$ cat src/rtl/uart_pkg.sv
// Shared types and constants for the UART transmit arbiter and its
// round-robin helper: FSM state encoding, byte width, requester limits.
package uart_pkg;

    localparam int BYTE_W      = 8;
    localparam int NUM_REQ_MIN = 2;
    localparam int NUM_REQ_MAX = 8;

    typedef enum logic [1:0] {
        IDLE,
        ISSUE,
        WAIT_START,
        WAIT_DONE
    } arb_state_e;

endpackage

$ cat src/rtl/rr_arbiter.sv
// Combinational round-robin arbiter: the search starts one past ptr_i and
// wraps modulo N; the first active request wins.
//   req_i : request vector          ptr_i : last winner
//   gnt_o : one-hot grant           idx_o : binary index of the winner
//   any_o : at least one request is active
module rr_arbiter
    import uart_pkg::*;
#(
    parameter  int N  = 4,
    localparam int IW = $clog2(N)
) (
    input  logic [N-1:0]  req_i,
    input  logic [IW-1:0] ptr_i,
    output logic [N-1:0]  gnt_o,
    output logic [IW-1:0] idx_o,
    output logic          any_o
);

    if (N < NUM_REQ_MIN || N > NUM_REQ_MAX) begin : g_bad_n
        $error("rr_arbiter: N out of range");
    end

    logic [IW-1:0] cand;

    always_comb begin
        gnt_o = '0;
        idx_o = '0;
        any_o = 1'b0;
        cand  = '0;
        for (int k = 1; k <= N; k++) begin
            cand = IW'((int'(ptr_i) + k) % N);
            if (!any_o && req_i[cand]) begin
                any_o       = 1'b1;
                gnt_o[cand] = 1'b1;
                idx_o       = cand;
            end
        end
    end

endmodule

$ cat src/rtl/uart_tx_arbiter.sv
// Shares one UART transmitter between NUM_REQ byte producers with
// round-robin arbitration per byte. Optional macro UART_ARB_LOCK_EN adds
// req_last so a granted requester keeps ownership until its last byte.
//   clock/reset_n             : clock, async active-low reset
//   req_valid/req_data/req_ready : per-requester byte handshake
//   req_last (lock build)     : marks the final byte of an owned burst
//   tx_send/tx_data/tx_complete  : transmitter handshake (complete=1 idle)
//   grant_id/busy/err_timeout : status
module uart_tx_arbiter
    import uart_pkg::*;
#(
    parameter  int NUM_REQ     = 4,
    parameter  int ACK_TIMEOUT = 15,
    localparam int IW          = $clog2(NUM_REQ),
    localparam int CW          = $clog2(ACK_TIMEOUT + 1)
) (
    input  logic                      clock,
    input  logic                      reset_n,
    input  logic [NUM_REQ-1:0]        req_valid,
    input  logic [BYTE_W*NUM_REQ-1:0] req_data,
`ifdef UART_ARB_LOCK_EN
    input  logic [NUM_REQ-1:0]        req_last,
`endif
    output logic [NUM_REQ-1:0]        req_ready,
    output logic                      tx_send,
    output logic [BYTE_W-1:0]         tx_data,
    input  logic                      tx_complete,
    output logic [IW-1:0]             grant_id,
    output logic                      busy,
    output logic                      err_timeout
);

    if (NUM_REQ < NUM_REQ_MIN || NUM_REQ > NUM_REQ_MAX) begin : g_bad_req
        $error("uart_tx_arbiter: NUM_REQ out of range");
    end
    if (ACK_TIMEOUT < 1) begin : g_bad_tmo
        $error("uart_tx_arbiter: ACK_TIMEOUT must be >= 1");
    end

    localparam logic [CW-1:0] TMO     = CW'(ACK_TIMEOUT);
    localparam logic [IW-1:0] PTR_RST = IW'(NUM_REQ - 1);

    arb_state_e           state_q;
    logic [IW-1:0]        ptr_q;
    logic [CW-1:0]        cnt_q;
    logic [NUM_REQ-1:0]   req_ready_q;
    logic                 tx_send_q;
    logic [BYTE_W-1:0]    tx_data_q;
    logic [IW-1:0]        grant_q;
    logic                 busy_q;
    logic                 err_q;

    logic [NUM_REQ-1:0]   req_eff;
    logic [NUM_REQ-1:0]   arb_gnt;
    logic [IW-1:0]        arb_idx;
    logic                 arb_any;
    logic [BYTE_W-1:0]    req_bytes [NUM_REQ];
    logic [BYTE_W-1:0]    win_byte;

    always_comb begin
        for (int i = 0; i < NUM_REQ; i++) begin
            req_bytes[i] = req_data[BYTE_W*i +: BYTE_W];
        end
    end

    assign win_byte = req_bytes[arb_idx];

`ifdef UART_ARB_LOCK_EN
    logic lock_q;

    // While a burst is owned only the owner (last grant) may be selected;
    // if it is not requesting, nothing is granted.
    always_comb begin
        req_eff = req_valid;
        if (lock_q) begin
            req_eff = req_valid & (NUM_REQ'(1) << grant_q);
        end
    end
`else
    always_comb begin
        req_eff = req_valid;
    end
`endif

    rr_arbiter #(
        .N (NUM_REQ)
    ) u_rr (
        .req_i (req_eff),
        .ptr_i (ptr_q),
        .gnt_o (arb_gnt),
        .idx_o (arb_idx),
        .any_o (arb_any)
    );

    always_ff @(posedge clock or negedge reset_n) begin
        if (!reset_n) begin
            state_q     <= IDLE;
            ptr_q       <= PTR_RST;
            cnt_q       <= '0;
            req_ready_q <= '0;
            tx_send_q   <= 1'b0;
            tx_data_q   <= '0;
            grant_q     <= '0;
            busy_q      <= 1'b0;
            err_q       <= 1'b0;
`ifdef UART_ARB_LOCK_EN
            lock_q      <= 1'b0;
`endif
        end else begin
            req_ready_q <= '0;
            tx_send_q   <= 1'b0;
            err_q       <= 1'b0;
            unique case (state_q)
                IDLE: begin
                    // A low tx_complete means a frame is still on the wire
                    // (e.g. after a mid-frame reset): hold off.
                    if (arb_any && tx_complete) begin
                        req_ready_q <= arb_gnt;
                        tx_data_q   <= win_byte;
                        grant_q     <= arb_idx;
                        busy_q      <= 1'b1;
                        state_q     <= ISSUE;
`ifdef UART_ARB_LOCK_EN
                        if (req_last[arb_idx]) begin
                            lock_q <= 1'b0;
                            ptr_q  <= arb_idx;
                        end else begin
                            lock_q <= 1'b1;
                        end
`else
                        ptr_q       <= arb_idx;
`endif
                    end
                end
                ISSUE: begin
                    tx_send_q <= 1'b1;
                    cnt_q     <= '0;
                    state_q   <= WAIT_START;
                end
                WAIT_START: begin
                    if (!tx_complete) begin
                        state_q <= WAIT_DONE;
                    end else if (cnt_q == TMO) begin
                        err_q   <= 1'b1;
                        busy_q  <= 1'b0;
                        state_q <= IDLE;
                    end else begin
                        cnt_q <= cnt_q + 1'b1;
                    end
                end
                WAIT_DONE: begin
                    // Frame length depends on baud, so no timeout here.
                    if (tx_complete) begin
                        busy_q  <= 1'b0;
                        state_q <= IDLE;
                    end
                end
                default: begin
                    busy_q  <= 1'b0;
                    state_q <= IDLE;
                end
            endcase
        end
    end

    assign req_ready   = req_ready_q;
    assign tx_send     = tx_send_q;
    assign tx_data     = tx_data_q;
    assign grant_id    = grant_q;
    assign busy        = busy_q;
    assign err_timeout = err_q;

endmodule

$ cat config.mk
export PLATFORM = asap7
export DESIGN_NAME = uart_tx_arbiter
export DESIGN_NICKNAME = d
export VERILOG_FILES = /design/src/rtl/uart_pkg.sv /design/src/rtl/rr_arbiter.sv /design/src/rtl/uart_tx_arbiter.sv
export SDC_FILE = /design/constraint.sdc
export NUM_CORES = 1
export LEC_CHECK = 0
export ABC_AREA = 1
export BUFFER_PORTS_ARGS = -buffer_cell BUFx2_ASAP7_75t_R
export CAP_MARGIN = 20
export CORE_UTILIZATION = 59
export CORNER = BC
export CTS_CLUSTER_SIZE = 24
export DETAILED_ROUTE_END_ITERATION = 7
export GPL_ROUTABILITY_DRIVEN = 0
export HOLD_SLACK_MARGIN = 6.0
export PLACE_DENSITY_LB_ADDON = 0.3
export RECOVER_POWER = 50
export SYNTH_ARGS = -nofsm -noshare
export SYNTH_HDL_FRONTEND = slang
export SYNTH_SLANG_ARGS = --single-unit
$ cat constraint.sdc
# times in ps, capacitances in fF
create_clock -name clock -period 452 [get_ports clock]
set_input_delay 67.8 -clock clock [delete_from_list [all_inputs] [get_ports clock]]
set_output_delay 67.8 -clock clock [all_outputs]
set_load 5 [all_outputs]
$ cat asap7_excerpts/config.mk
# Some lines of asap7/config.mk
# A value set with ?= is a default, which the design's own settings replace.
export DONT_USE_CELLS          = *x1p*_ASAP7* *xp*_ASAP7*
export DONT_USE_CELLS          += SDF* ICG*
export MIN_ROUTING_LAYER       ?= M2
export MIN_CLK_ROUTING_LAYER   ?= M4
export MAX_ROUTING_LAYER       ?= M7
$ cat asap7_excerpts/tech.lef
# Some lines of asap7/lef/asap7_tech_1x_201209.lef
LAYER M2
  TYPE ROUTING ;
  DIRECTION HORIZONTAL ;
  WIDTH 0.018 ;
  PITCH 0.045 0.036 ;
END M2
LAYER M3
  TYPE ROUTING ;
  DIRECTION VERTICAL ;
  PITCH 0.036 ;
  WIDTH 0.018 ;
END M3
LAYER M4
  TYPE ROUTING ;
  DIRECTION HORIZONTAL ;
  PITCH 0.048 ;
  WIDTH 0.024 ;
END M4
LAYER M5
  TYPE ROUTING ;
  DIRECTION VERTICAL ;
  PITCH 0.048 ;
  WIDTH 0.024 ;
END M5
LAYER M6
  TYPE ROUTING ;
  DIRECTION HORIZONTAL ;
  PITCH 0.064 ;
  WIDTH 0.032 ;
END M6
LAYER M7
  TYPE ROUTING ;
  DIRECTION VERTICAL ;
  PITCH 0.064 ;
  WIDTH 0.032 ;
  TYPE ROUTING ;
  DIRECTION VERTICAL ;
END M7
# Some lines of asap7/lef/asap7sc7p5t_28_R_1x_220121a.lef
SITE asap7sc7p5t
  CLASS CORE ;
  SIZE 0.054 BY 0.270 ;
END asap7sc7p5t
$ cat asap7_excerpts/setRC.tcl
# Some lines of asap7/setRC.tcl
# Resistance in kohm and capacitance in fF, per um of wire. Final timing uses extracted values instead.
set_layer_rc -layer M2 -resistance 4.62311E-02 -capacitance 1.84542E-01
set_layer_rc -layer M3 -resistance 3.63251E-02 -capacitance 1.53955E-01
set_layer_rc -layer M4 -resistance 2.03083E-02 -capacitance 1.89434E-01
set_layer_rc -layer M5 -resistance 1.93005E-02 -capacitance 1.71593E-01
set_layer_rc -layer M6 -resistance 1.18619E-02 -capacitance 1.76146E-01
set_layer_rc -layer M7 -resistance 1.25311E-02 -capacitance 1.47030E-01
set_wire_rc -signal -resistance 3.23151E-02 -capacitance 1.73323E-01
set_wire_rc -clock -resistance 5.13971E-02 -capacitance 1.44549E-01
$ cat asap7_excerpts/cells.lib
/* Parts of the Liberty data used for synthesis and timing (excerpt, values as in the source).
   Cells: for some kinds of gate, the type with the most total area after synthesis of the first
   run. It also covers part of the worst setup path after synthesis of the first run. Some of that
   path's arcs have their delay table, in full. The other tables are samples, cut to their first
   index points. All files have the units and conditions of the first. Other cells, attributes and
   tables are omitted. */
/* asap7/lib/NLDM/asap7sc7p5t_AO_RVT_FF_nldm_211120.lib.gz */
library (asap7sc7p5t_AO_RVT_FF_nldm_211120) {
  delay_model : table_lookup;
  capacitive_load_unit (1,ff);
  leakage_power_unit : "1pW";
  time_unit : "1ps";
  voltage_unit : "1V";
  nom_temperature : 0;
  nom_voltage : 0.77;
  operating_conditions (PVT_0P77V_0C) {
    process : 1;
    temperature : 0;
    voltage : 0.77;
  }
  cell (AOI21x1_ASAP7_75t_R) {
    area : 0.11664;
    leakage_power () {
      value : 80.7926;
    }
    pin (Y) {
      direction : output;
      function : "(!A1 * !B) + (!A2 * !B)";
    }
    pin (A1) {
      direction : input;
      capacitance : 1.23979;
    }
    pin (A2) {
      direction : input;
      capacitance : 1.08977;
    }
    pin (B) {
      direction : input;
      capacitance : 1.24162;
    }
  }
}
/* asap7/lib/NLDM/asap7sc7p5t_INVBUF_RVT_FF_nldm_220122.lib.gz */
library (asap7sc7p5t_INVBUF_RVT_FF_nldm_211120) {
  cell (INVx1_ASAP7_75t_R) {
    area : 0.04374;
    leakage_power () {
      value : 32.6162;
    }
    pin (Y) {
      direction : output;
      function : "!A";
    }
    pin (A) {
      direction : input;
      capacitance : 0.683716;
    }
  }
}
/* asap7/lib/NLDM/asap7sc7p5t_OA_RVT_FF_nldm_211120.lib.gz */
library (asap7sc7p5t_OA_RVT_FF_nldm_211120) {
  lu_table_template (delay_template_7x7_x1) {
    variable_1 : input_net_transition;
    variable_2 : total_output_net_capacitance;
  }
  cell (OAI21x1_ASAP7_75t_R) {
    area : 0.11664;
    pin (Y) {
      direction : output;
      function : "(!A1 * !A2) + (!B)";
      timing () {
        related_pin : "A2";
        timing_sense : negative_unate;
        timing_type : combinational;
        cell_fall (delay_template_7x7_x1) {
          index_1 ("5, 10, 20, 40, 80, 160, 320");
          index_2 ("0.72, 1.44, 2.88, 5.76, 11.52, 23.04, 46.08");
          values ( \
            "6.1407, 7.62529, 10.5357, 16.291, 27.7669, 50.6991, 96.5487", \
            "7.03989, 8.62288, 11.5487, 17.3292, 28.7951, 51.7664, 97.5718", \
            "8.36556, 10.1542, 13.3661, 19.3591, 30.8321, 53.7934, 99.5353", \
            "10.1684, 12.3779, 16.1787, 22.8269, 34.9538, 57.8568, 103.512", \
            "12.2802, 15.118, 19.957, 28.0669, 41.8763, 65.9036, 111.606", \
            "14.4928, 18.3007, 24.6923, 35.2034, 52.0272, 79.6169, 127.832", \
            "16.2646, 21.3055, 29.7408, 43.5864, 65.4117, 99.0525, 155.253" \
          );
        }
      }
    }
    pin (A1) {
      direction : input;
      capacitance : 1.23921;
    }
    pin (A2) {
      direction : input;
      capacitance : 1.07892;
    }
    pin (B) {
      direction : input;
      capacitance : 1.37889;
    }
  }
}
/* asap7/lib/NLDM/asap7sc7p5t_SIMPLE_RVT_FF_nldm_211120.lib.gz */
library (asap7sc7p5t_SIMPLE_RVT_FF_nldm_250407) {
  lu_table_template (delay_template_7x7) {
    variable_1 : input_net_transition;
    variable_2 : total_output_net_capacitance;
  }
  cell (NAND2x2_ASAP7_75t_R) {
    area : 0.1458;
    pin (Y) {
      direction : output;
      function : "(!A) + (!B)";
      timing () {
        related_pin : "B";
        timing_sense : negative_unate;
        timing_type : combinational;
        cell_rise (delay_template_7x7) {
          index_1 ("5, 10, 20, 40, 80, 160, 320");
          index_2 ("1.44, 2.88, 5.76, 11.52, 23.04, 46.08, 92.16");
          values ( \
            "6.34255, 8.44249, 12.4331, 20.1678, 35.4578, 65.9191, 126.773", \
            "7.92297, 10.0419, 14.0515, 21.8378, 37.182, 67.673, 128.519", \
            "10.1703, 12.9648, 17.418, 25.23, 40.6147, 71.1516, 132.055", \
            "13.4707, 17.103, 22.9483, 32.1045, 47.5638, 78.1597, 139.102", \
            "18.4065, 23.1983, 30.8732, 42.9056, 61.3501, 92.3147, 153.208", \
            "26.0384, 32.2279, 42.4121, 58.3301, 82.613, 119.963, 181.664", \
            "38.362, 46.5426, 59.8287, 80.7345, 113.105, 162.384, 237.035" \
          );
        }
      }
    }
    pin (A) {
      direction : input;
      capacitance : 2.09909;
    }
    pin (B) {
      direction : input;
      capacitance : 2.22176;
    }
  }
  cell (NOR2x1_ASAP7_75t_R) {
    area : 0.08748;
    cell_leakage_power : 45.8729;
    leakage_power () {
      value : 45.8729;
    }
    pin (Y) {
      direction : output;
      function : "(!A * !B)";
    }
    pin (A) {
      direction : input;
      capacitance : 1.08944;
    }
    pin (B) {
      direction : input;
      capacitance : 1.10419;
    }
  }
  cell (NOR2x2_ASAP7_75t_R) {
    area : 0.1458;
    pin (Y) {
      direction : output;
      function : "(!A * !B)";
      timing () {
        related_pin : "B";
        timing_sense : negative_unate;
        timing_type : combinational;
        cell_fall (delay_template_7x7) {
          index_1 ("5, 10, 20, 40, 80, 160, 320");
          index_2 ("1.44, 2.88, 5.76, 11.52, 23.04, 46.08, 92.16");
          values ( \
            "5.86813, 7.70801, 11.1926, 17.9782, 31.4243, 58.2218, 111.784", \
            "7.20706, 9.18673, 12.7118, 19.545, 33.0224, 59.8424, 113.377", \
            "8.93499, 11.553, 15.7468, 22.679, 36.2024, 63.0602, 116.682", \
            "11.2469, 14.6501, 20.1329, 28.7236, 42.6161, 69.531, 123.135", \
            "14.3224, 18.793, 26.023, 37.358, 54.6758, 82.4575, 136.105", \
            "18.4472, 24.3319, 33.7411, 48.7668, 71.5415, 106.529, 162.142", \
            "23.7494, 31.6237, 44.0818, 63.6772, 93.9787, 140.067, 210.148" \
          );
        }
      }
    }
    pin (A) {
      direction : input;
      capacitance : 2.10831;
    }
    pin (B) {
      direction : input;
      capacitance : 2.22658;
    }
  }
}
/* asap7/lib/NLDM/asap7sc7p5t_SEQ_RVT_FF_nldm_220123.lib */
library (asap7sc7p5t_SEQ_RVT_FF_nldm_220123) {
  power_lut_template (passive_power_template_7x1) {
    variable_1 : input_transition_time;
  }
  cell (DFFASRHQNx1_ASAP7_75t_R) {
    area : 0.37908;
    leakage_power () {
      value : 190.671;
    }
    pin (QN) {
      direction : output;
      function : "IQN";
    }
    pin (CLK) {
      direction : input;
      capacitance : 0.503152;
      internal_power () {
        when : "(!D * !RESETN * !SETN * !QN)";
        rise_power (passive_power_template_7x1) {
          index_1 ("5, 10");
          values ( \
            "0.3345, 0.32966" \
          );
        }
      }
    }
    pin (D) {
      direction : input;
      capacitance : 0.623429;
    }
    pin (RESETN) {
      direction : input;
      capacitance : 0.802909;
    }
    pin (SETN) {
      direction : input;
      capacitance : 1.16446;
    }
    ff (IQN,IQNN) {
      clear : "!SETN";
      clocked_on : "CLK";
      next_state : "!D";
      preset : "!RESETN";
    }
  }
}
# Cells and area after synthesis of the first run, for the excerpt's cell types
# synth_cells_by_type
lib_cell	n	area_um2
DFFASRHQNx1	25	9.477
NOR2x1	41	3.587
AOI21x1	25	2.916
INVx1	47	2.056
OAI21x1	10	1.166
NAND2x2	7	1.021
NOR2x2	3	0.437
other types (21)	89	9.273
all cells	247	29.933

# Cell delays on the worst setup path before layout of the first run
# OpenSTA, ideal clock, no wires.
# synth_path_start
path_type	reg-to-reg
launch_clk_at_ps	0.0
# synth_path_arcs
lib_cell	pins	edge_in_out	input_transition_ps	load_fF	cell_delay_ps
DFFASRHQNx1	CLK->QN	rise->rise	0.0	5.36	53.1
BUFx6f	A->Y	rise->rise	41.6	9.22	22.5
AND2x2	B->Y	rise->rise	13.5	4.27	21.5
OAI21x1	A2->Y	rise->fall	16.7	2.04	10.9
NAND2x2	A->Y	fall->rise	20.2	4.57	17.1
NOR2x2	B->Y	rise->fall	21.1	5.77	16.0
NAND2x2	B->Y	fall->rise	20.3	3.29	13.7
OAI21x1	A2->Y	rise->fall	15.7	3.14	13.1
NOR2x2	B->Y	fall->rise	19.2	9.95	21.8
INVx6	A->Y	rise->fall	33.8	8.48	11.7
NOR2x2	B->Y	fall->rise	14.7	8.98	19.1
AOI21x1	A1->Y	rise->fall	31.9	2.22	15.7
NAND2x2	B->Y	fall->rise	19.9	0.62	8.6
# synth_path_end
t_arrival_ps	244.9
required_ps	437.1
slack_ps	192.2

==> results of run 1 <==
per-layer routing:
layer	vias up	share of wire [%]	routed length, um	global-route usage [%]
M7	-	0	0	0
M6	0	0	0	0
M5	0	4.3	22	2.55
M4	27	11	56	2.83
M3	126	49	249	16.5
M2	1072	35	181	16.5
M1	892	-	-	-
worst max-delay path, stage by stage, from the launching register on:
cell and delay (ps):
DFFASRHQNx1_ASAP7_75t_R 84, INVx2_ASAP7_75t_R 29, NAND2x1_ASAP7_75t_R 13, AOI21x1_ASAP7_75t_R 19, NOR2x1_ASAP7_75t_R 21, AOI21x1_ASAP7_75t_R 11, XOR2x2_ASAP7_75t_R 42, NAND2x2_ASAP7_75t_R 34
INVx2_ASAP7_75t_R 24, NAND2x1_ASAP7_75t_R 16, NAND3x1_ASAP7_75t_R 12, NAND2x2_ASAP7_75t_R 10
per-stage QoR:
step	instances	setup WS (ps)	utilization [%]
after floorplan	271	192	-
after global placement	372	130	72.0
after detailed placement	372	125	72.0
after CTS	376	120	72.9
after global routing	376	103	72.9
final	376	112	72.9
area by class of cell:
type,count,area [um2]
clock buffer,4,0.452
tap,52,1.52
timing repair buffer,55,4.01
sequential,25,9.48
multi-input combinational,163,17.2
tie,25,1.09
inverter,52,2.43
fill,277,13.4
kinds of logic after synthesis:
logic type | Yosys count | synth area share [%]
simple gates | 101 | 33.9
flops | 25 | 31.7
xor+xnor | 3 | 1.66
compound gates | 59 | 22.0
other cells | 1 | 0.146
buf+inv | 58 | 10.6
how the worst max path moves through the flow:
stage	start	slack [ps]	end
2_1_floorplan	ptr_q[0]	192	tx_data[5]
5_1_grt	ptr_q[0]	103	tx_data[5]
3_3_place_gp	ptr_q[0]	130	tx_data[7]
4_1_cts	ptr_q[0]	120	tx_data[5]
3_5_place_dp	ptr_q[0]	125	tx_data[5]
6_report	ptr_q[0]	112	tx_data[7]
sequential cells by signal, summed over array words and instances, names as in the netlist, 2 cells and up:
register,flops
cnt_q,4
grant_id,2
ptr_q,2
req_ready,4
state_q,2
tx_data,8
synth_stat cells (all sizes together):
master | count | area [um2]
XOR2 | 2 | 0.335
DFFASRHQN | 25 | 9.48
INV | 52 | 2.43
NAND3 | 8 | 1.41
NAND2 | 26 | 2.68
AND3 | 7 | 0.612
OR4 | 1 | 0.102
AND2 | 12 | 1.05
OA21 | 4 | 0.408
AOI211 | 2 | 0.350
AOI21 | 25 | 2.92
TIEHI | 1 | 0.0437
BUF | 6 | 0.744
AO21 | 15 | 1.31
OR2 | 3 | 0.262
OAI21 | 10 | 1.17
XNOR2 | 1 | 0.160
NOR2 | 44 | 4.02
AO221 | 3 | 0.437
power breakdown:
part	internal (W)	total, W	switching [W]
logic	0.000204	0.000594	0.000389
registers	0.000124	0.000158	0.0000343
clock network	0.0000242	0.0000500	0.0000258
cell usage in the layout (no fill, tap or decap):
master and n:
INVx2_ASAP7_75t_R 3, AO221x1_ASAP7_75t_R 3, NAND3x2_ASAP7_75t_R 1, OA21x2_ASAP7_75t_R 4, INVx6_ASAP7_75t_R 1, TIEHIx1_ASAP7_75t_R 25
BUFx2_ASAP7_75t_R 58, AND2x2_ASAP7_75t_R 12, NAND2x1_ASAP7_75t_R 19, INVx1_ASAP7_75t_R 47, OR2x2_ASAP7_75t_R 3, XOR2x1_ASAP7_75t_R 1
NOR2x1_ASAP7_75t_R 41, AOI211x1_ASAP7_75t_R 2, AO21x1_ASAP7_75t_R 15, AOI21x1_ASAP7_75t_R 25, DFFASRHQNx1_ASAP7_75t_R 25, BUFx12_ASAP7_75t_R 1
AND3x1_ASAP7_75t_R 7, OR4x1_ASAP7_75t_R 1, XNOR2x2_ASAP7_75t_R 1, NAND3x1_ASAP7_75t_R 7, NAND2x2_ASAP7_75t_R 7, NOR2x2_ASAP7_75t_R 3
XOR2x2_ASAP7_75t_R 1, OAI21x1_ASAP7_75t_R 10, INVx4_ASAP7_75t_R 1
==> impl_metrics.prom, run 1 <==
# TYPE chip_impl_metric gauge
chip_impl_info{name="outcome",value="completed"} 1
chip_impl_metric{name="synth_cells",unit=""} 247
chip_impl_metric{name="cts_buffers",unit=""} 3
chip_impl_metric{name="core_area",unit="um2"} 49.7
chip_impl_metric{name="cp_max_fo",unit=""} 20
chip_impl_info{name="endpoint_kind",value="flip-flop"} 1
chip_impl_metric{name="maxCapViolCount",unit=""} 0
chip_impl_metric{name="cts.path.max_buffers",unit=""} 2
chip_impl_metric{name="setup_viol_count_final",unit=""} 0
chip_impl_metric{name="reg2regPathDepth",unit=""} 11
chip_impl_metric{name="path_clk_slew",unit="ps"} 32
chip_impl_metric{name="drtAntennaViolNets",unit=""} 0
chip_impl_metric{name="routed_wire_length_per_instance",unit="um"} 1.36
chip_impl_metric{name="critical_path_at",unit="ps"} 364
chip_impl_metric{name="finalSetupTns",unit="ps"} 0
chip_impl_metric{name="boundaryPins",unit=""} 56
chip_impl_metric{name="totalWireLength",unit="um"} 510
chip_impl_metric{name="drtIter0Drc",unit=""} 76
chip_impl_metric{name="grt_max_degree",unit=""} 26
chip_impl_metric{name="fin_hold_ws",unit="ps"} 34.4
chip_impl_metric{name="slew_viol_final",unit=""} 0
chip_impl_metric{name="timing.slew.headroom",unit="%"} 70.8
chip_impl_metric{name="tightest_pin_transition",unit="ps"} 93.6
chip_impl_metric{name="starting_utilization_of_the_core_area",unit="%"} 60.3
chip_impl_metric{name="clkLatencyLatePin",unit="ps"} 37
chip_impl_metric{name="mappedNetlistArea",unit="um2"} 29.9
chip_impl_metric{name="dpl_cell_area",unit="um2"} 35.8
chip_impl_metric{name="power.density",unit="nW/um2"} 22100
chip_impl_metric{name="full_die_area",unit="um2"} 83.2
chip_impl_metric{name="synth.yosys.seq_area_share",unit="%"} 31.7
chip_impl_info{name="startpoint_type",value="flip-flop"} 1
chip_impl_metric{name="drive_above_1_share",unit="%"} 29.6
chip_impl_info{name="worstReg2RegStart",value="ptr_q[0]"} 1
chip_impl_metric{name="clock.fmax",unit="MHz"} 2940
chip_impl_metric{name="place.detailed.hpwl",unit="um"} 437
chip_impl_metric{name="postCtsSetupRepairBufs",unit=""} 0
chip_impl_info{name="reg2reg_to",value="tx_data[7]"} 1
chip_impl_metric{name="post-route-period-util",unit="%"} 75.2
chip_impl_metric{name="fin_crit",unit="ps"} 340
chip_impl_metric{name="synth_area_per_cell",unit="um2"} 0.121
chip_impl_metric{name="critical_path_required",unit="ps"} 476
chip_impl_metric{name="detailroute.via_count",unit=""} 2117
chip_impl_info{name="clock_tree_from_tritoncts",value="built"} 1
chip_impl_metric{name="ys_ff_latch",unit=""} 25
chip_impl_metric{name="die_width",unit="um"} 9.12
chip_impl_metric{name="fin_worst_skew",unit="ps"} 3.49
chip_impl_metric{name="overflow",unit=""} 0
chip_impl_info{name="cts.root.buffer_cell",value="BUFx2_ASAP7_75t_R"} 1
chip_impl_metric{name="number_of_gates_resized_after_cts",unit=""} 0
chip_impl_info{name="grt_setup_unrepaired",value="no"} 1
chip_impl_metric{name="timing.final.hold_violations",unit=""} 0
chip_impl_metric{name="std_cell_rows",unit=""} 26
chip_impl_metric{name="grt_pass1_wl",unit="um"} 894
chip_impl_metric{name="cts.sink_count",unit=""} 25
chip_impl_metric{name="via_count_of_the_first_global_routing_pass",unit=""} 2174
chip_impl_metric{name="ctsHoldBuffers",unit=""} 0
chip_impl_metric{name="p_total",unit="W"} 0.000802
chip_impl_info{name="category_of_the_critical_setup_timing_path",value="flip-flop to flip-flop"} 1
chip_impl_metric{name="synth-warning-count",unit=""} 1
chip_impl_metric{name="peakVddDrop",unit="mV"} 4.77
chip_impl_metric{name="die-height",unit="um"} 9.12
chip_impl_metric{name="drc",unit=""} 0
chip_impl_info{name="hold_path.class",value="input port to asynchronous set/reset pin"} 1
chip_impl_metric{name="finalInstanceArea",unit="um2"} 36.2
chip_impl_metric{name="groute.usage.overall",unit="%"} 7.90
chip_impl_metric{name="fin_nets",unit=""} 364
chip_impl_metric{name="clock_tree.htree_level_count",unit=""} 1
chip_impl_metric{name="rrSetupSlack",unit="ps"} 112
chip_impl_metric{name="insertedDiodeCount",unit=""} 0
chip_impl_metric{name="synth.lib_cells_used.distinct",unit=""} 28
chip_impl_metric{name="drt_first_pass_iters",unit=""} 3
chip_impl_metric{name="route.detailed.vias_per_inst",unit=""} 5.63
chip_impl_metric{name="buffer_ports.inserted",unit=""} 55
chip_impl_metric{name="total_leakage_power",unit="nW"} 18.2
chip_impl_metric{name="layout_area_growth_over_synthesis",unit="%"} 21.0
No activity file was read; power rests on OpenSTA's default activity.
==> inputs of run 2 (changes only) <==
--- a/config.mk
+++ b/config.mk
@@ -5,10 +5,10 @@
 export SDC_FILE = /design/constraint.sdc
 export NUM_CORES = 1
 export LEC_CHECK = 0
-export ABC_AREA = 1
+export ABC_AREA = 0
 export BUFFER_PORTS_ARGS = -buffer_cell BUFx2_ASAP7_75t_R
 export CAP_MARGIN = 20
-export CORE_UTILIZATION = 59
+export CORE_UTILIZATION = 54
 export CORNER = BC
 export CTS_CLUSTER_SIZE = 24
 export DETAILED_ROUTE_END_ITERATION = 7
==> constraint.sdc (replaced) <==
# times in ps, capacitances in fF
create_clock -name clock -period 330 [get_ports clock]
set_input_delay 49.5 -clock clock [delete_from_list [all_inputs] [get_ports clock]]
set_output_delay 49.5 -clock clock [all_outputs]
set_load 5 [all_outputs]
==> run 2 against run 1 <==
  * Fmax rose by 47%
  * First-iteration DRC count fell by 25%
  * Design area fell by 11%
  * Clock skew rose by 0.32 ps
  * Global-route usage rose by 0.44 points
  * Non-clock buffer count rose by 2
==> impl_metrics.prom, run 2 <==
# TYPE chip_impl_metric gauge
chip_impl_metric{name="synth.yosys.seq_area_share",unit="%"} 35.8
chip_impl_metric{name="peakVddDrop",unit="mV"} 3.74
chip_impl_metric{name="routed_wire_length_per_instance",unit="um"} 1.69
chip_impl_info{name="crit_slowest_cell",value="DFFASRHQNx1_ASAP7_75t_R"} 1
chip_impl_metric{name="async_reset_ff_share",unit="%"} 100
chip_impl_info{name="layout_commonest_cell",value="BUFx2_ASAP7_75t_R"} 1
chip_impl_metric{name="placement.setup.worst_slack",unit="ps"} 100
chip_impl_metric{name="grt_pass1_wl",unit="um"} 863
chip_impl_metric{name="fin_crit",unit="ps"} 232
chip_impl_metric{name="critical_path_required",unit="ps"} 353
chip_impl_info{name="worstReg2RegStart",value="ptr_q[1]"} 1
chip_impl_metric{name="cts_buffers",unit=""} 3
chip_impl_info{name="endpoint_kind",value="flip-flop"} 1
chip_impl_metric{name="setup_viol_count_final",unit=""} 0
chip_impl_info{name="post_synth_main_area_contributors",value="DFFASRHQNx1_ASAP7_75t_R (36%), NOR2x1_ASAP7_75t_R (6.6%), OA211x2_ASAP7_75t_R (5.3%), AO21x1_ASAP7_75t_R (4.6%), AO221x1_ASAP7_75t_R (4.4%)"} 1
chip_impl_info{name="clock_tree_from_tritoncts",value="built"} 1
chip_impl_metric{name="cp_num_buf_inv",unit=""} 2
chip_impl_metric{name="insertedDiodeCount",unit=""} 0
chip_impl_metric{name="synth-warning-count",unit=""} 1
chip_impl_metric{name="multi_input_comb_area",unit="um2"} 14.3
chip_impl_info{name="outcome",value="completed"} 1
chip_impl_metric{name="drive_above_1_share",unit="%"} 36.0
chip_impl_metric{name="maxCapViolCount",unit=""} 0
chip_impl_metric{name="boundaryPins",unit=""} 56
chip_impl_info{name="hold-path-endpoint",value="state_q[0]"} 1
chip_impl_metric{name="fin_nets",unit=""} 307
chip_impl_metric{name="totalWireLength",unit="um"} 537
chip_impl_metric{name="cp_max_fo",unit=""} 17
chip_impl_metric{name="synth-adder-area-share",unit="%"} 0
chip_impl_info{name="netlist_top_cells_count",value="INVx1_ASAP7_75t_R (26), DFFASRHQNx1_ASAP7_75t_R (25), NOR2x1_ASAP7_75t_R (20), AO21x1_ASAP7_75t_R (14), OA211x2_ASAP7_75t_R (12)"} 1
chip_impl_metric{name="place.detailed.hpwl",unit="um"} 435
chip_impl_metric{name="die_width",unit="um"} 9.00
chip_impl_metric{name="synth_cells",unit=""} 195
chip_impl_metric{name="reg2regPathDepth",unit=""} 6
chip_impl_metric{name="power.density",unit="nW/um2"} 19400
chip_impl_metric{name="slew_viol_final",unit=""} 0
chip_impl_metric{name="rrSetupSlack",unit="ps"} 98
chip_impl_info{name="yosysTopAreaCell",value="DFFASRHQNx1_ASAP7_75t_R"} 1
chip_impl_info{name="hold_path.startpoint",value="tx_complete"} 1
chip_impl_metric{name="postCtsSetupRepairBufs",unit=""} 0
chip_impl_metric{name="drtIter0Drc",unit=""} 57
chip_impl_metric{name="detailroute.via_count",unit=""} 2140
chip_impl_info{name="cts.root.buffer_cell",value="BUFx2_ASAP7_75t_R"} 1
chip_impl_metric{name="full_die_area",unit="um2"} 81.0
chip_impl_metric{name="dpl_cell_area",unit="um2"} 31.8
chip_impl_info{name="critical-path-top-delay-family",value="compound AO/OA/AOI/OAI gates"} 1
chip_impl_metric{name="utilization",unit="%"} 68.3
chip_impl_metric{name="number_of_flip_flops_in_the_largest_register",unit=""} 8
chip_impl_metric{name="finalSetupTns",unit="ps"} 0
chip_impl_metric{name="path_clk_slew",unit="ps"} 31
chip_impl_metric{name="drc",unit=""} 0
chip_impl_metric{name="grt_max_degree",unit=""} 26
chip_impl_metric{name="finalInstanceArea",unit="um2"} 32.1
chip_impl_metric{name="overflow",unit=""} 0
chip_impl_metric{name="ys_ff_latch",unit=""} 25
chip_impl_metric{name="clock.fmax",unit="MHz"} 4320
chip_impl_metric{name="fin_worst_skew",unit="ps"} 3.81
chip_impl_info{name="synth.most_common_cell",value="INVx1_ASAP7_75t_R"} 1
chip_impl_metric{name="critical_path_at",unit="ps"} 254
chip_impl_metric{name="drt_first_pass_iters",unit=""} 3
chip_impl_info{name="category_of_the_critical_setup_timing_path",value="flip-flop to flip-flop"} 1
chip_impl_metric{name="groute.usage.overall",unit="%"} 8.34
chip_impl_metric{name="whs_path_cells",unit=""} 2
chip_impl_metric{name="via_count_of_the_first_global_routing_pass",unit=""} 2065
chip_impl_metric{name="die-height",unit="um"} 9.00
chip_impl_info{name="startpoint_type",value="flip-flop"} 1
chip_impl_metric{name="worst_slack",unit="ps"} 98.5
chip_impl_metric{name="drtAntennaViolNets",unit=""} 0
chip_impl_metric{name="buffer_ports.inserted",unit=""} 55
chip_impl_metric{name="ctsHoldBuffers",unit=""} 0
chip_impl_metric{name="core_area",unit="um2"} 47.0
chip_impl_info{name="postSynth.topFlopCell",value="DFFASRHQNx1_ASAP7_75t_R"} 1
chip_impl_metric{name="cts.sink_count",unit=""} 25
chip_impl_info{name="most_used_cells_in_the_layout_excluding_fill_and_tap_cells",value="BUFx2_ASAP7_75t_R (59), INVx1_ASAP7_75t_R (26), DFFASRHQNx1_ASAP7_75t_R (25), TIEHIx1_ASAP7_75t_R (25), NOR2x1_ASAP7_75t_R (20)"} 1
chip_impl_metric{name="total_leakage_power",unit="nW"} 15.2
chip_impl_metric{name="yosys.area_share.xor_xnor",unit="%"} 0.606
chip_impl_metric{name="timing.slew.headroom",unit="%"} 69.7
chip_impl_metric{name="synth_top_cell_area_share",unit="%"} 35.8
chip_impl_metric{name="area.sequential",unit="um2"} 9.48
chip_impl_metric{name="timing.final.hold_violations",unit=""} 0
chip_impl_metric{name="mappedNetlistArea",unit="um2"} 26.5
chip_impl_metric{name="fin_hold_ws",unit="ps"} 19.4
chip_impl_metric{name="clkLatencyLatePin",unit="ps"} 36
chip_impl_info{name="synth_comb_area_leader",value="compound AO/OA/AOI/OAI gates"} 1
chip_impl_metric{name="post-route-period-util",unit="%"} 70.2
chip_impl_metric{name="synth_area_per_cell",unit="um2"} 0.136
chip_impl_info{name="cp_cell_sequence",value="INVx1, BUFx2, OA222x2, AND2x4, AO33x2, AO221x1"} 1
chip_impl_metric{name="synth.lib_cells_used.distinct",unit=""} 32
chip_impl_metric{name="complex_gate_fraction_of_the_synthesized_area",unit="%"} 32.9
chip_impl_metric{name="route.detailed.vias_per_inst",unit=""} 6.75
chip_impl_info{name="hold_path.class",value="input port to flip-flop"} 1
chip_impl_info{name="reg2reg_to",value="tx_data[4]"} 1
chip_impl_metric{name="synth-simple-area-share",unit="%"} 20.9
chip_impl_metric{name="tightest_pin_transition",unit="ps"} 96.9
chip_impl_metric{name="layout_area_growth_over_synthesis",unit="%"} 21.4
chip_impl_metric{name="n_fill_cell",unit=""} 275
chip_impl_metric{name="starting_utilization_of_the_core_area",unit="%"} 56.3
chip_impl_info{name="grt_setup_unrepaired",value="no"} 1
chip_impl_metric{name="cts.path.max_buffers",unit=""} 2
chip_impl_metric{name="std_cell_rows",unit=""} 25
chip_impl_metric{name="number_of_gates_resized_after_cts",unit=""} 0
chip_impl_metric{name="max_stage_delay",unit="ps"} 66
chip_impl_metric{name="clock_tree.htree_level_count",unit=""} 1
==> run 2: cell types whose count changed after synthesis, moves of 4 or more <==
| cell | change |
|---|---|
| AOI21x1_ASAP7_75t_R | -21 |
| NAND3x1_ASAP7_75t_R | -7 |
| AO33x2_ASAP7_75t_R | +4 |
| NOR2x1_ASAP7_75t_R | -21 |
| AOI22x1_ASAP7_75t_R | +8 |
| AO221x1_ASAP7_75t_R | +5 |
| OA211x2_ASAP7_75t_R | +12 |
| BUFx2_ASAP7_75t_R | +4 |
| NAND2x2_ASAP7_75t_R | -5 |
| OR3x1_ASAP7_75t_R | +11 |
| NAND2x1_ASAP7_75t_R | -18 |
| AND4x1_ASAP7_75t_R | +7 |
| AND2x2_ASAP7_75t_R | -5 |
| INVx1_ASAP7_75t_R | -21 |
==> run 2: how the worst max path moves through the flow <==
stage / startpoint / end / cells after the start / slack (ps)
2_1_floorplan: req_valid[0] / tx_data[0] / 6 / 129
3_3_place_gp: req_valid[3] / tx_data[5] / 6 / 104
3_5_place_dp: req_valid[3] / tx_data[4] / 6 / 100
4_1_cts: ptr_q[0] / tx_data[0] / 4 / 105
5_1_grt: ptr_q[1] / tx_data[5] / 6 / 92
6_report: ptr_q[1] / tx_data[4] / 6 / 98
==> run 2: layer usage <==
metal | up-vias | part of all wire [%] | track usage [%] | routed length, um
M5 | 0 | 6.3 | 3.49 | 34
M2 | 1141 | 33 | 17.3 | 178
M4 | 37 | 11 | 2.29 | 60
M7 | - | 0 | 0 | 0
M6 | 0 | 0 | 0 | 0
M1 | 829 | - | - | -
M3 | 133 | 49 | 17.5 | 263
==> run 2: power by group <==
group          leakage [nW]  total [W]  switching, W  internal, W
registers              2.78   0.000201     0.0000393     0.000162
logic                  12.0   0.000355      0.000200     0.000156
clock network         0.359  0.0000668     0.0000337    0.0000330
total                  15.2   0.000623      0.000273     0.000350
==> run 2: metrics by stage <==
stage | cells | total power (W)
after floorplan | 219 | 0.000506
after global placement | 313 | 0.000556
after detailed placement | 313 | 0.000561
after CTS | 317 | 0.000626
after global routing | 317 | 0.000644
final | 317 | 0.000623
==> run 2: kinds of logic (layout without fill, tap and decap cells) <==
| family | Yosys count | after routing |
|---|---|---|
| other | 1 | 25 |
| buffers and inverters | 39 | 87 |
| and+or+nand+nor | 59 | 59 |
| DFF | 25 | 25 |
| xor gates and xnor gates | 1 | 1 |
| AOI/OAI and AO/OA | 70 | 70 |
==> run 2: layout make-up <==
cell class / instances / share of cell area (%)
timing repair buffer: 57 / 13.0
clock buffer: 4 / 1.41
inverter: 26 / 3.54
multi-input combinational: 130 / 44.6
tie: 25 / 3.40
sequential: 25 / 29.5
tap: 50 / 4.54
==> inputs of run 3 (changes only) <==
--- a/config.mk
+++ b/config.mk
@@ -5,10 +5,10 @@
 export SDC_FILE = /design/constraint.sdc
 export NUM_CORES = 1
 export LEC_CHECK = 0
-export ABC_AREA = 0
+export ABC_AREA = 1
 export BUFFER_PORTS_ARGS = -buffer_cell BUFx2_ASAP7_75t_R
 export CAP_MARGIN = 20
-export CORE_UTILIZATION = 54
+export CORE_UTILIZATION = 50
 export CORNER = BC
 export CTS_CLUSTER_SIZE = 24
 export DETAILED_ROUTE_END_ITERATION = 7
==> constraint.sdc (replaced) <==
# times in ps, capacitances in fF
create_clock -name clock -period 190 [get_ports clock]
set_input_delay 28.5 -clock clock [delete_from_list [all_inputs] [get_ports clock]]
set_output_delay 28.5 -clock clock [all_outputs]
set_load 5 [all_outputs]
==> run 3 against run 2 <==
  * The flow now finishes with violations (setup timing)
  * Sequential power is 73% higher
  * Core utilization is 1.6 points higher
  * Worst hold slack worse by 14 ps
  * Setup slack worse by 160 ps
  * Via count is 12% higher
  * Clock-buffer cell count is 1 lower
  * Global-route usage is 0.37 points lower
==> impl_metrics.prom, run 3 (synthesis gave the netlist of run 1 again) <==
# TYPE chip_impl_metric gauge
chip_impl_metric{name="layout_area_growth_over_synthesis",unit="%"} 35.5
chip_impl_metric{name="critical_path_at",unit="ps"} 274
chip_impl_metric{name="die-height",unit="um"} 9.74
chip_impl_metric{name="core_area",unit="um2"} 58.0
chip_impl_metric{name="cts.path.max_buffers",unit=""} 2
chip_impl_metric{name="cts_buffers",unit=""} 3
chip_impl_metric{name="p_total",unit="W"} 0.00225
chip_impl_metric{name="critical_path_required",unit="ps"} 217
chip_impl_metric{name="drt_first_pass_iters",unit=""} 4
chip_impl_metric{name="groute.usage.overall",unit="%"} 7.97
chip_impl_info{name="startpoint_type",value="flip-flop"} 1
chip_impl_info{name="violations_in_the_final_reports",value="setup timing"} 1
chip_impl_metric{name="clock_tree.htree_level_count",unit=""} 1
chip_impl_metric{name="place_inst",unit=""} 408
chip_impl_metric{name="boundaryPins",unit=""} 56
chip_impl_metric{name="buffer_ports.inserted",unit=""} 55
chip_impl_metric{name="drtAntennaViolNets",unit=""} 0
chip_impl_info{name="outcome",value="finished with violations"} 1
chip_impl_metric{name="std_cell_rows",unit=""} 28
chip_impl_metric{name="slew_viol_final",unit=""} 0
chip_impl_info{name="most_used_cells_in_the_layout_excluding_fill_and_tap_cells",value="BUFx2_ASAP7_75t_R (61), INVx1_ASAP7_75t_R (47), NOR2x1_ASAP7_75t_R (38), BUFx3_ASAP7_75t_R (29)"} 1
chip_impl_metric{name="overflow",unit=""} 0
chip_impl_metric{name="timing.final.hold_violations",unit=""} 0
chip_impl_metric{name="totalWireLength",unit="um"} 584
chip_impl_info{name="hold_path.class",value="input port to asynchronous set/reset pin"} 1
chip_impl_metric{name="number_of_flip_flops_in_the_largest_register",unit=""} 8
chip_impl_metric{name="grt_pass1_wl",unit="um"} 1010
chip_impl_metric{name="n_fill_cell",unit=""} 334
chip_impl_metric{name="finalNonFillerCells",unit=""} 420
chip_impl_metric{name="total_leakage_power",unit="nW"} 22.4
chip_impl_info{name="layout_commonest_cell",value="BUFx2_ASAP7_75t_R"} 1
chip_impl_metric{name="setup_viol_count_final",unit=""} 18
chip_impl_metric{name="place.detailed.hpwl",unit="um"} 491
chip_impl_metric{name="peakVddDrop",unit="mV"} 16.3
chip_impl_metric{name="routed_wire_length_per_instance",unit="um"} 1.39
chip_impl_metric{name="route.detailed.vias_per_inst",unit=""} 5.70
chip_impl_metric{name="cts.sink_count",unit=""} 25
chip_impl_metric{name="starting_utilization_of_the_core_area",unit="%"} 51.6
chip_impl_info{name="category_of_the_critical_setup_timing_path",value="flip-flop to flip-flop"} 1
chip_impl_metric{name="worst_slack",unit="ps"} -56.6
chip_impl_metric{name="tightest_pin_transition",unit="ps"} 86.9
chip_impl_metric{name="drive_above_1_share",unit="%"} 38.5
chip_impl_metric{name="insertedDiodeCount",unit=""} 0
chip_impl_metric{name="cp_max_fo",unit=""} 5
chip_impl_metric{name="clock.fmax",unit="MHz"} 4060
chip_impl_metric{name="full_die_area",unit="um2"} 94.8
chip_impl_metric{name="via_count_of_the_first_global_routing_pass",unit=""} 2369
chip_impl_metric{name="clkLatencyLatePin",unit="ps"} 38
chip_impl_metric{name="power.density",unit="nW/um2"} 55500
chip_impl_metric{name="post-route-period-util",unit="%"} 130
chip_impl_metric{name="fin_nets",unit=""} 404
chip_impl_metric{name="detailroute.via_count",unit=""} 2394
chip_impl_metric{name="drtIter0Drc",unit=""} 62
chip_impl_metric{name="timing.slew.headroom",unit="%"} 72.8
chip_impl_metric{name="utilization",unit="%"} 69.9
chip_impl_metric{name="die_width",unit="um"} 9.74
chip_impl_info{name="grt_setup_unrepaired",value="yes"} 1
chip_impl_metric{name="fin_worst_skew",unit="ps"} 4.21
chip_impl_metric{name="path_clk_slew",unit="ps"} 36
chip_impl_metric{name="fin_crit",unit="ps"} 247
chip_impl_info{name="cts.root.buffer_cell",value="BUFx2_ASAP7_75t_R"} 1
chip_impl_metric{name="grt_max_degree",unit=""} 26
chip_impl_info{name="endpoint_kind",value="flip-flop"} 1
chip_impl_info{name="clock_tree_from_tritoncts",value="built"} 1
chip_impl_metric{name="maxCapViolCount",unit=""} 0
chip_impl_metric{name="drc",unit=""} 0
run 3: cell count changes in the layout (fill, tap and decap cells not counted), moves of 8 or more:
cell / before / now
NAND2x1_ASAP7_75t_R: 2 / 18
INVx1_ASAP7_75t_R: 26 / 47
NOR2x1_ASAP7_75t_R: 20 / 38
BUFx3_ASAP7_75t_R: 1 / 29
AOI21x1_ASAP7_75t_R: 4 / 25
BUFx6f_ASAP7_75t_R: 0 / 8
AOI22x1_ASAP7_75t_R: 8 / 0
OA211x2_ASAP7_75t_R: 12 / 0
OR3x1_ASAP7_75t_R: 11 / 0
run 3: metal layers:
| metal | GRT usage [%] | up-vias | routed length [um] |
|---|---|---|---|
| M3 | 16.3 | 134 | 291 |
| M6 | 0 | 0 | 0 |
| M4 | 2.66 | 29 | 56 |
| M5 | 2.99 | 0 | 29 |
| M7 | 0 | - | 0 |
| M1 | - | 973 | - |
| M2 | 16.7 | 1258 | 206 |
run 3: final timing paths:
path,start,slack (ps),end,depth (start not counted)
setup / recovery,ptr_q[0],-57,tx_data[1],12
hold / removal,reset_n,5,tx_data[2],2
setup reg to reg,ptr_q[0],-57,tx_data[1],12
hold reg to reg,grant_id[0],49,grant_id[0],2
max in group asynchronous,reset_n,141,ptr_q[0],2
min in group clock,req_data[19],10,tx_data[3],4
run 3: timing repair:
item,CTS,global route
endpoints found under the hold margin,23,0
setup buffers,2,3
gates resized for setup,6,0
hold buffers,1,0
endpoints found under the setup margin,18,20
gates cloned,2,0
pin swaps,4,2
run 3: cell type report:
| cell class | count | area, um2 | area share [%] |
|---|---|---|---|
| clock buffer | 3 | 0.219 | 0.539 |
| clock inverter | 1 | 0.102 | 0.252 |
| tie | 25 | 1.09 | 2.70 |
| sequential | 25 | 9.48 | 23.4 |
| timing repair buffer | 95 | 7.93 | 19.6 |
| inverter | 52 | 2.45 | 6.04 |
| tap | 56 | 1.63 | 4.03 |
| multi-input combinational | 163 | 17.6 | 43.5 |
run 3: through the flow:
stage	TNS, ps	hold slack [ps]	setup WS, ps	cell area [um2]
after floorplan	-930	2.71	-63.4	31.5
after global placement	-779	42.2	-54.9	39.3
after detailed placement	-847	43.2	-58.3	39.3
after CTS	-828	7.21	-54.9	40.3
after global routing	-988	6.01	-64.6	40.5
final	-844	5.29	-56.6	40.5
run 3: where the power goes:
part / leakage [nW] / switching, W / total, W / internal, W
clock: 0.212 / 0.0000671 / 0.0000938 / 0.0000267
combinational: 19.4 / 0.00105 / 0.00181 / 0.000764
sequential: 2.80 / 0.0000527 / 0.000348 / 0.000295
total: 22.4 / 0.00117 / 0.00225 / 0.00109
run 3: critical path, stage by stage, from the launching register on:
cell and delay, ps:
DFFASRHQNx1_ASAP7_75t_R 50, BUFx6f_ASAP7_75t_R 19, XNOR2x2_ASAP7_75t_R 26, OAI21x1_ASAP7_75t_R 13, NAND2x2_ASAP7_75t_R 17, BUFx3_ASAP7_75t_R 16, NAND3x1_ASAP7_75t_R 9, OAI21x1_ASAP7_75t_R 14
NOR2x2_ASAP7_75t_R 16, INVx1_ASAP7_75t_R 17, BUFx3_ASAP7_75t_R 18, OAI21x1_ASAP7_75t_R 9, AOI21x1_ASAP7_75t_R 9
